### src/rtl/ram4k_fill_check.sv
// ============================================================================
// ram4k_fill_check : fills a RAM address range with an arithmetic pattern,
//                    reads it back and reports pass / error count / first bad address
// Revision 1.0
// ============================================================================
`default_nettype none

module ram4k_fill_check #(
    parameter int ADDR_W = 12,
    parameter int DATA_W = 16
) (
    input  logic              clk,
    input  logic              reset,
    input  logic              start,
    input  logic [ADDR_W-1:0] base,
    input  logic [ADDR_W:0]   count,
    input  logic [DATA_W-1:0] seed,
    input  logic [DATA_W-1:0] step,
    output logic [DATA_W-1:0] ram_in,
    output logic [ADDR_W-1:0] ram_addr,
    output logic              ram_load,
    input  logic [DATA_W-1:0] ram_out,
    output logic              busy,
    output logic              done,
    output logic              pass,
    output logic [ADDR_W:0]   err_count,
    output logic [ADDR_W-1:0] first_err_addr
);

    typedef enum logic [1:0] {
        S_IDLE  = 2'd0,
        S_WRITE = 2'd1,
        S_READ  = 2'd2,
        S_DONE  = 2'd3
    } state_t;

    localparam logic [ADDR_W:0] C_ERR_MAX = {1'b1, {ADDR_W{1'b0}}};

    state_t            state_q,  state_d;
    logic [ADDR_W-1:0] base_q,   base_d;
    logic [ADDR_W:0]   cnt_q,    cnt_d;
    logic [DATA_W-1:0] seed_q,   seed_d;
    logic [DATA_W-1:0] step_q,   step_d;
    logic [ADDR_W:0]   idx_q,    idx_d;
    logic [DATA_W-1:0] dat_q,    dat_d;
    logic [ADDR_W-1:0] addr_q,   addr_d;
    logic [DATA_W-1:0] wdata_q,  wdata_d;
    logic              load_q,   load_d;
    logic              busy_q,   busy_d;
    logic              done_q,   done_d;
    logic              pass_q,   pass_d;
    logic [ADDR_W:0]   errs_q,   errs_d;
    logic [ADDR_W-1:0] ferr_q,   ferr_d;

    logic              w_last;
    logic [DATA_W-1:0] w_dat_next;

    assign w_last     = (idx_q == (cnt_q - 1'b1));
    assign w_dat_next = dat_q + step_q;

    always_comb begin
        state_d = state_q;
        base_d  = base_q;
        cnt_d   = cnt_q;
        seed_d  = seed_q;
        step_d  = step_q;
        idx_d   = idx_q;
        dat_d   = dat_q;
        addr_d  = addr_q;
        wdata_d = wdata_q;
        load_d  = load_q;
        busy_d  = busy_q;
        done_d  = 1'b0;
        pass_d  = pass_q;
        errs_d  = errs_q;
        ferr_d  = ferr_q;

        case (state_q)
            S_IDLE: begin
                if (start) begin
                    base_d = base;
                    cnt_d  = count;
                    seed_d = seed;
                    step_d = step;
                    errs_d = '0;
                    ferr_d = '0;
                    pass_d = 1'b1;
                    idx_d  = '0;
                    dat_d  = seed;
                    addr_d = base;
                    if (count != '0) begin
                        state_d = S_WRITE;
                        load_d  = 1'b1;
                        wdata_d = seed;
                        busy_d  = 1'b1;
                    end else begin
                        state_d = S_DONE;
                        done_d  = 1'b1;
                    end
                end
            end

            S_WRITE: begin
                if (w_last) begin
                    // Rewind to the start of the range; write data stays on the bus.
                    state_d = S_READ;
                    load_d  = 1'b0;
                    idx_d   = '0;
                    dat_d   = seed_q;
                    addr_d  = base_q;
                end else begin
                    idx_d   = idx_q + 1'b1;
                    dat_d   = w_dat_next;
                    wdata_d = w_dat_next;
                    addr_d  = addr_q + 1'b1;
                end
            end

            S_READ: begin
                if (ram_out != dat_q) begin
                    pass_d = 1'b0;
                    if (errs_q != C_ERR_MAX) begin
                        errs_d = errs_q + 1'b1;
                    end
                    if (pass_q) begin
                        ferr_d = addr_q;
                    end
                end
                if (w_last) begin
                    state_d = S_DONE;
                    busy_d  = 1'b0;
                    done_d  = 1'b1;
                end else begin
                    idx_d  = idx_q + 1'b1;
                    dat_d  = w_dat_next;
                    addr_d = addr_q + 1'b1;
                end
            end

            default: begin
                state_d = S_IDLE;
            end
        endcase
    end

    always_ff @(posedge clk or posedge reset) begin
        if (reset) begin
            state_q <= S_IDLE;
            base_q  <= '0;
            cnt_q   <= '0;
            seed_q  <= '0;
            step_q  <= '0;
            idx_q   <= '0;
            dat_q   <= '0;
            addr_q  <= '0;
            wdata_q <= '0;
            load_q  <= 1'b0;
            busy_q  <= 1'b0;
            done_q  <= 1'b0;
            pass_q  <= 1'b0;
            errs_q  <= '0;
            ferr_q  <= '0;
        end else begin
            state_q <= state_d;
            base_q  <= base_d;
            cnt_q   <= cnt_d;
            seed_q  <= seed_d;
            step_q  <= step_d;
            idx_q   <= idx_d;
            dat_q   <= dat_d;
            addr_q  <= addr_d;
            wdata_q <= wdata_d;
            load_q  <= load_d;
            busy_q  <= busy_d;
            done_q  <= done_d;
            pass_q  <= pass_d;
            errs_q  <= errs_d;
            ferr_q  <= ferr_d;
        end
    end

    assign ram_in         = wdata_q;
    assign ram_addr       = addr_q;
    assign ram_load       = load_q;
    assign busy           = busy_q;
    assign done           = done_q;
    assign pass           = pass_q;
    assign err_count      = errs_q;
    assign first_err_addr = ferr_q;

endmodule

`default_nettype wire
### config.mk
export PLATFORM = asap7
export DESIGN_NAME = ram4k_fill_check
export DESIGN_NICKNAME = d
export VERILOG_FILES = /design/src/rtl/ram4k_fill_check.sv
export SDC_FILE = /design/constraint.sdc
export NUM_CORES = 1
export LEC_CHECK = 0
export ABC_AREA = 1
export BUFFER_PORTS_ARGS = -buffer_cell BUFx4_ASAP7_75t_R
export CORE_UTILIZATION = 41
export CORNER = BC
export DETAILED_ROUTE_END_ITERATION = 8
export PLACE_DENSITY = 0.59
export REMOVE_ABC_BUFFERS = 1
export SETUP_SLACK_MARGIN = 10.0
export SLEW_MARGIN = 25
export SYNTH_ARGS = -nofsm -noshare
export SYNTH_HDL_FRONTEND = slang
export SYNTH_SLANG_ARGS = --single-unit
### constraint.sdc
# times in ps, capacitances in fF
create_clock -name clk -period 650 [get_ports clk]
set_clock_uncertainty 15 [all_clocks]
set_input_delay 162.5 -clock clk [delete_from_list [all_inputs] [get_ports clk]]
set_output_delay 162.5 -clock clk [all_outputs]
set_load 2 [all_outputs]
==> impl_metrics.ini, run 1 <==
[route]
routed.top_layer = M5
routedLengthm2_mm = 1.41
drtIter0Drc = 200
wl_m4_microns = 222
firstDrtPassIters = 4
drc = 0
wire_per_inst_microns = 2.10
wl_mm = 3.25
wl_m3_mm = 1.51
vias = 10200
via_per_inst = 6.60
ant_nets = 0

[clock_tree]
numCtsBuffers = 17
post_cts.repair.setup_buffers = 0
cts_buffer_depth = 2
hold_buffers = 0
cts_max_level = 4
ctsResizeCount = 0
cts_sinks = 145
clkTransAtPathRegs_ps = 13
cts_root_buf = BUFx4
clock_latency_ps = 66
cts_tree = done

[floorplanning]
die_y_microns = 21.2
die_area_sq_um = 447
initial_core_util_pct = 41.6
rows = 70
fp.dieW_microns = 21.2
num_io_pins = 133
coreArea_sq_um = 361

[setup_path]
worst_setup_path_start_kind = flop
cp_slowest_cell = DFFASRHQNx1
critical_path_class = reg -> reg
r2r_start = state_q[0]
path_delay_family = simple AND/OR/NAND/NOR gates
worstPathRequired_ps = 692
path_buf_inv = 3
path_cells = INVx1, NOR2x1, INVx1, NOR2x1, AND5x1, AND5x1, NOR2x1, INVx1, OAI21x1
end_kind = flop
max_stage_delay_ps = 94
rr_endpoint = err_count[12]
arrival_ps = 528
crit_fanout = 22
ff2ff_setup_slack_ps = 164
worstRegToRegCells = 9

[power_and_ir_drop]
p_seq_share_pct = 25.4
powerDensity_mw_per_mm2 = 15400
switching_share_pct = 45.3
p_sw_mw = 1.24
p_int_mw = 1.50
p_leak_nw = 93.9
pwr-share-comb_pct = 61.2
total_power_mw = 2.74
clockPowerShare_pct = 13.4
ir_drop_mv = 4.13

[timing]
worst_slew_pin_slew_ps = 185
slew_viol_final = 0
tns_ps = 0
clock.fmax_mhz = 2060
setup_viol = 0
holdWs_ps = 23.1
slew_headroom_pct = 42.1
hold_violations = 0
layout_min_cycle_time_ps = 486
post-route-period-util_pct = 74.8
rsz0062_at_grt = false

[synthesis]
ys_ff_latch = 145
yosysMostFrequentCell = NAND2x1
synth_top_area_cell = DFFASRHQNx1
seq_area_frac_synth_pct = 36.6
async_flop_share_pct = 100
synthCells = 1135
yosys_warnings = 1
synth.avg_cell_area_sq_um = 0.132
synth_top_cells_by_count = NAND2x1, NOR2x1, DFFASRHQNx1
synth_cell_types = 40
yosysTopAreaCellShare_pct = 36.6
syn_area_sq_um = 150
ys_top_cells_by_area = DFFASRHQNx1, NAND2x1, NOR2x1
ys.flop_type = DFFASRHQNx1

[run]
maxCapViolations = 0

[placed_design]
dpl-instance-area_sq_um = 171
dpl.hpwl_mm = 2.43
gp_congestion = 0.550
io_buffer_count = 132

[cells_and_area]
ff_latch_area_sq_um = 55.0
finalInstanceArea_sq_um = 177
fin_nets = 1470
area_growth_pct = 18.0
antenna_cells = 0
multiInputGateArea_sq_um = 84.7
fillerInstances = 1987
drive_gt1_share_pct = 22.7

[min_path]
hp-class = reg -> reg
hp-start = first_err_addr[1]
whs_endpoint = first_err_addr[1]
hold_path_depth = 1

[outcome]
outcome = complete, no violations

[grt]
gr-total-overflow = 0
grt_max_degree = 84
grt_use_total_pct = 9.03
grt_pass1_wl_mm = 5.13
grt_pass1_vias = 9430
==> layout make-up <==
cell class | count | area share, %
multi-input cells | 794 | 47.8
flip-flops and latches | 145 | 31.0
repair buffers | 142 | 8.52
inverters | 147 | 3.70
tie cells | 145 | 3.58
clock buffers | 26 | 2.93
well taps | 140 | 2.30
clock inverters | 5 | 0.238
==> power groups by stage <==
stage               logic, mW  registers (mW)  clock network (mW)
global route             1.76           0.708               0.381
CTS                      1.68           0.699               0.371
detailed placement       1.68           0.705                   0
global placement         1.66           0.704                   0
floorplan                1.45           0.682                   0
finish                   1.67           0.696               0.367
==> per-stage QoR <==
stage	cells	util (%)	setup slack (ps)
floorplan	1231	-	-51.4
global placement	1509	47.2	154
detailed placement	1511	47.4	153
CTS	1542	48.9	165
global route	1544	49.1	144
finish	1544	49.1	164
==> flip-flops by register name, indices dropped and copies added (netlist names) <==
register        flops
done                1
ram_addr           12
err_count          13
idx_q              13
state_q             2
ram_in             16
first_err_addr     12
dat_q              16
base_q             12
pass                1
ram_load            1
step_q             16
seed_q             16
cnt_q              13
busy                1
==> worst max-delay path by stage <==
stage	start	endpoint	slack [ps]	cells past startpoint
finish	state_q[0]	err_count[12]	164	9
global route	state_q[0]	err_count[12]	144	9
CTS	state_q[0]	err_count[12]	165	9
detailed placement	start	dat_q[15]	153	9
global placement	start	dat_q[15]	154	9
floorplan	start	err_count[10]	-51	5
==> worst register-to-register path: stages, from the launching register on <==
cell and delay [ps]:
DFFASRHQNx1 94, INVx1 45, NOR2x1 52, INVx1 60
NOR2x1 16, AND5x1 29, AND5x1 43, NOR2x1 66
INVx1 48, OAI21x1 10
==> metal layers <==
layer / vias to the layer above / GRT usage, %
M5: 0 / 2.65
M4: 85 / 2.44
M3: 419 / 16.6
M2: 5715 / 22.7
M6: 0 / 0
M7: - / 0
M1: 3967 / -
==> cell families after synthesis <==
group	after synthesis	share of synthesized area (%)
and+or+nand+nor	442	28.3
AOI/OAI and AO/OA	268	19.0
buffers and inverters	195	7.17
DFF	145	36.6
xor gates and xnor gates	78	8.34
adders and majority gates	6	0.621
other	1	0.0291
==> cell usage in the layout (no fill, tap or decap), types with 6 or more instances in the layout <==
| master | Yosys | routed |
|---|---|---|
| AOI21x1 | 62 | 62 |
| NAND2x2 | 6 | 6 |
| OAI21x1 | 91 | 91 |
| AND4x1 | 6 | 6 |
| XOR2x2 | 68 | 68 |
| INVx1 | 142 | 141 |
| AO21x1 | 91 | 91 |
| TIEHIx1 | 1 | 145 |
| XNOR2x2 | 8 | 8 |
| AND2x2 | 21 | 21 |
| NAND3x1 | 9 | 9 |
| NAND2x1 | 166 | 166 |
| BUFx10 | 0 | 18 |
| BUFx4 | 0 | 133 |
| NOR3x1 | 26 | 26 |
| BUFx12 | 0 | 6 |
| OR2x2 | 6 | 6 |
| OR4x1 | 7 | 7 |
| AND3x1 | 27 | 26 |
| OA21x2 | 17 | 17 |
| NOR2x1 | 153 | 153 |
| DFFASRHQNx1 | 145 | 145 |
Power figures use the tool's default switching activity.
==> inputs of run 2 (changes only) <==
clock period = 510 ps   (was 650 ps; I/O delays follow)
==> run 2 against run 1 <==
Final area shrank 0.20%. Sequential cell count is the same. Power grew 26%. Critical path type unchanged. Largest cell class unchanged.
==> impl_metrics.ini, run 2 (synthesized netlist as in run 1, its figures left out) <==
[outcome]
outcome = complete, no violations

[cells_and_area]
fillerInstances = 1987
fin_nets = 1475
area_growth_pct = 17.7
final_common_cell = NAND2x1
layout_common_cells = NAND2x1, NOR2x1, DFFASRHQNx1, TIEHIx1, INVx1
drive_gt1_share_pct = 23.0
stdcell_count = 1550
post-route-util_pct = 49.0
antenna_cells = 0

[clock_tree]
clock_latency_ps = 65
cts_buffer_depth = 2
cts_root_buf = BUFx4
cts_max_level = 4
cts_sinks = 145
cts_tree = done
numCtsBuffers = 17
post_cts.repair.setup_buffers = 0
hold_buffers = 0
clkTransAtPathRegs_ps = 13
ctsResizeCount = 0

[timing]
fin_ws_ps = 95.1
hold_violations = 0
slew_headroom_pct = 49.0
slew_viol_final = 0
worst_slew_pin_slew_ps = 163
clock.fmax_mhz = 2410
holdWs_ps = 23.2
post-route-period-util_pct = 81.4
setup_viol = 0
rsz0062_at_grt = false
layout_min_cycle_time_ps = 415

[power_and_ir_drop]
ir_drop_mv = 4.98
total_power_mw = 3.46
p_leak_nw = 93.4
powerDensity_mw_per_mm2 = 19600

[placed_design]
dp_slack_ps = 103
dpl.hpwl_mm = 2.41
gp_congestion = 0.540
place_inst = 1517
io_buffer_count = 132

[route]
wire_per_inst_microns = 2.09
vias = 10200
wl_mm = 3.23
firstDrtPassIters = 4
ant_nets = 0
drtIter0Drc = 196
via_per_inst = 6.59
drc = 0

[setup_path]
end_kind = flop
worst_setup_path_start_kind = flop
arrival_ps = 447
critical_path_class = reg -> reg
worstRegToRegCells = 14
worstPathRequired_ps = 542
crit_fanout = 31

[grt]
grt_use_total_pct = 8.90
gr-total-overflow = 0
grt_pass1_wl_mm = 5.06
grt_pass1_vias = 9400
grt_max_degree = 117

[floorplanning]
die_y_microns = 21.2
fp.dieW_microns = 21.2
rows = 70
initial_core_util_pct = 41.6
coreArea_sq_um = 361
num_io_pins = 133
die_area_sq_um = 447

[min_path]
hold_path_depth = 1
hp-class = reg -> reg

[run]
maxCapViolations = 0
[run 2: changes by cell type in the layout (fill, tap and decap cells not counted), sizes merged]
cell / before / now
BUF: 168 / 172
INV: 152 / 154
[run 2: worst paths after layout]
check	startpoint	endpoint	slack (ps)
min in group asynchronous	reset	seed_q[1]	72
setup reg to reg	cnt_q[1]	dat_q[12]	95
setup / recovery	cnt_q[1]	dat_q[12]	95
hold / removal	first_err_addr[5]	first_err_addr[5]	23
max in group asynchronous	reset	ram_addr[4]	304
hold reg to reg	first_err_addr[5]	first_err_addr[5]	23
[run 2: metal layers]
layer  wire length, microns  track usage, %
M7                        0               0
M6                        0               0
M5                      111            2.76
M4                      226            2.45
M3                     1470            16.3
M2                     1420            22.4
[run 2: critical path, stage by stage, from the launching register on]
cell         delay (ps)
DFFASRHQNx1          60
NAND2x2              30
NOR2x2               27
NAND2x2              17
INVx1                 9
AOI21x1              10
OAI21x1              15
NAND2x2              15
NOR2x2               15
NAND3x1              22
AOI21x1              12
BUFx3                32
INVx2                66
AOI21x1              20
NAND2x1              11
[run 2: stage by stage]
step                setup TNS, ps  cell area (sq um)
floorplan                   -3777                152
global placement                0                171
detailed placement              0                171
CTS                             0                177
global route                    0                177
finish                          0                177
[run 2: cell type report]
type	count	area [sq um]	share of cell area (%)
clock buffers	25	4.69	2.65
flip-flops and latches	145	55.0	31.1
well taps	140	4.08	2.31
repair buffers	147	15.1	8.55
inverters	147	6.56	3.71
tie cells	145	6.34	3.58
multi-input cells	794	84.7	47.8
clock inverters	7	0.539	0.305
[run 2: power breakdown]
| part | total [mW] | switching [mW] | internal, mW |
|---|---|---|---|
| Combinational | 2.15 | 1.19 | 0.956 |
| Sequential | 0.878 | 0.213 | 0.666 |
| Clock | 0.437 | 0.176 | 0.261 |
==> inputs of run 3 (changes only) <==
ABC_AREA = 0   (was 1)
PLACE_DENSITY = 0.6   (was 0.59)
clock period = 390 ps   (was 510 ps; I/O delays follow)
==> run 3 against run 2 <==
Worst hold slack gained 1.5 ps. Synthesized cell count down 17%. Power fell by 20%. Non-clock buffer count grew 2. Clock-buffer cell count shrank 4. Worst setup slack got worse by 56 ps. Sequential cell count did not move. Core utilization up 0.74 points. Wire length shrank 4.9%. Via count shrank 4.1%. Critical path depth shrank 5. Final cell count fell by 13%. Critical endpoint is now dat_q[6].
==> impl_metrics.ini, run 3 <==
[power_and_ir_drop]
powerDensity_mw_per_mm2 = 17200
ir_drop_mv = 4.33
total_power_mw = 2.76
p_leak_nw = 88.9

[synthesis]
synth_top_cells_by_count = DFFASRHQNx1, INVx1, NAND2x1
syn_area_sq_um = 135
ys.flop_type = DFFASRHQNx1
ys_ff_latch = 145
synth.avg_cell_area_sq_um = 0.143
synthCells = 942
synth_cell_types = 46
seq_area_frac_synth_pct = 40.8
synth_top_area_cell = DFFASRHQNx1
async_flop_share_pct = 100
yosysTopAreaCellShare_pct = 40.8
ys_top_cells_by_area = DFFASRHQNx1, OA21x2, NAND2x1
yosys_warnings = 1
yosysMostFrequentCell = DFFASRHQNx1

[setup_path]
ff2ff_setup_slack_ps = 39
end_kind = flop
critical_path_class = reg -> reg
worst_setup_path_start_kind = flop
path_cells = AND5x2, AND4x2, XNOR2x1, AND5x2, AND2x4, OAI21x1, BUFx6f, OA211x2, AOI21x1
path_buf_inv = 1
arrival_ps = 384
path_delay_family = simple AND/OR/NAND/NOR gates
crit_fanout = 35
max_stage_delay_ps = 56
cp_slowest_cell = DFFASRHQNx1
cpMostUsedCell = AND5x2
worstPathRequired_ps = 423

[route]
wire_per_inst_microns = 2.29
via_per_inst = 7.31
ant_nets = 0
vias = 9808
drc = 0
firstDrtPassIters = 4
wl_mm = 3.08
drtIter0Drc = 244

[grt]
grt-busiest-layer = M2
gr-total-overflow = 0
grt_pass1_vias = 8849
grt_max_degree = 129
grt_util_m2_pct = 21.7
grt_use_total_pct = 9.18
grtUsagem3_pct = 17.8
grt_pass1_wl_mm = 4.73
grt_util_m4_pct = 2.68

[clock_tree]
clkTransAtPathRegs_ps = 12
numCtsBuffers = 17
post_cts.repair.setup_buffers = 0
cts_buffer_depth = 2
cts_sinks = 145
clock_latency_ps = 65
ctsResizeCount = 0
cts_root_buf = BUFx4
cts_tree = done
cts_max_level = 4
hold_buffers = 0

[min_path]
hp-class = reg -> reg

[timing]
hold_violations = 0
rsz0062_at_grt = false
layout_min_cycle_time_ps = 351
holdWs_ps = 24.6
post-route-period-util_pct = 90.0
slew_viol_final = 0
tns_ps = 0
clock.fmax_mhz = 2850
setup_viol = 0
worst_slew_pin_slew_ps = 202
slew_headroom_pct = 37.0

[outcome]
outcome = complete, no violations

[cells_and_area]
drive_gt1_share_pct = 35.8
antenna_cells = 0
fillerInstances = 1751
area_growth_pct = 18.9
fin_nets = 1276
post-route-util_pct = 49.7
layout_common_cells = DFFASRHQNx1, TIEHIx1, BUFx4

[floorplanning]
die_area_sq_um = 405
coreArea_sq_um = 322
initial_core_util_pct = 41.8
rows = 66
fp.dieW_microns = 20.1
die_y_microns = 20.1
num_io_pins = 133

[placed_design]
dpl.hpwl_mm = 2.22
io_buffer_count = 132
gp_congestion = 0.560

[run]
maxCapViolations = 0
-- run 3: layout make-up --
| cell class | count | area [sq um] | area share, % |
|---|---|---|---|
| multi-input combinational | 633 | 70.3 | 43.8 |
| sequential | 145 | 55.0 | 34.3 |
| timing repair buffer | 149 | 15.3 | 9.55 |
| tie | 145 | 6.34 | 3.96 |
| inverter | 107 | 4.71 | 2.94 |
| clock buffer | 21 | 3.98 | 2.48 |
| tap | 132 | 3.85 | 2.40 |
| clock inverter | 10 | 0.919 | 0.573 |
-- run 3: cells by family (layout without fill, tap and decap cells) --
family	Yosys count	after routing	share of synthesized area [%]
AOI/OAI and AO/OA	286	286	24.3
xor gates and xnor gates	72	72	8.57
adders and majority gates	6	6	0.692
buffers and inverters	163	287	7.15
DFF	145	145	40.8
other	1	145	0.0324
and+or+nand+nor	269	269	18.5
-- run 3: routing by layer --
layer / wire length (microns) / part of all wire, %
M2: 1220 / 40
M3: 1490 / 48
M4: 247 / 8.0
M5: 120 / 3.9
M6: 0 / 0
M7: 0 / 0
-- run 3: where the power goes --
part	internal (mW)	leakage, nW	switching [mW]
clock network	0.300	4.45	0.241
registers	0.681	16.9	0.166
logic	0.833	67.5	0.536
total	1.81	88.9	0.943
-- run 3: stage by stage --
| stage | worst slack (ps) | area (sq um) | std cells |
|---|---|---|---|
| 6_report | 38.9 | 160 | 1342 |
| 5_1_grt | 32.7 | 160 | 1342 |
| 4_1_cts | 43.8 | 160 | 1342 |
| 3_5_place_dp | 45.5 | 155 | 1311 |
| 3_3_place_gp | 46.4 | 155 | 1311 |
| 2_1_floorplan | -55.0 | 136 | 1030 |
-- run 3: final timing paths --
| kind | endpoint | cells after the start | from |
|---|---|---|---|
| min reg2reg | ram_in[10] | 1 | ram_in[10] |
| min | ram_in[10] | 1 | ram_in[10] |
| min in group asynchronous | err_count[11] | 2 | reset |
| max reg2reg | dat_q[6] | 9 | cnt_q[2] |
| max | dat_q[6] | 9 | cnt_q[2] |
| max in group asynchronous | seed_q[11] | 3 | reset |
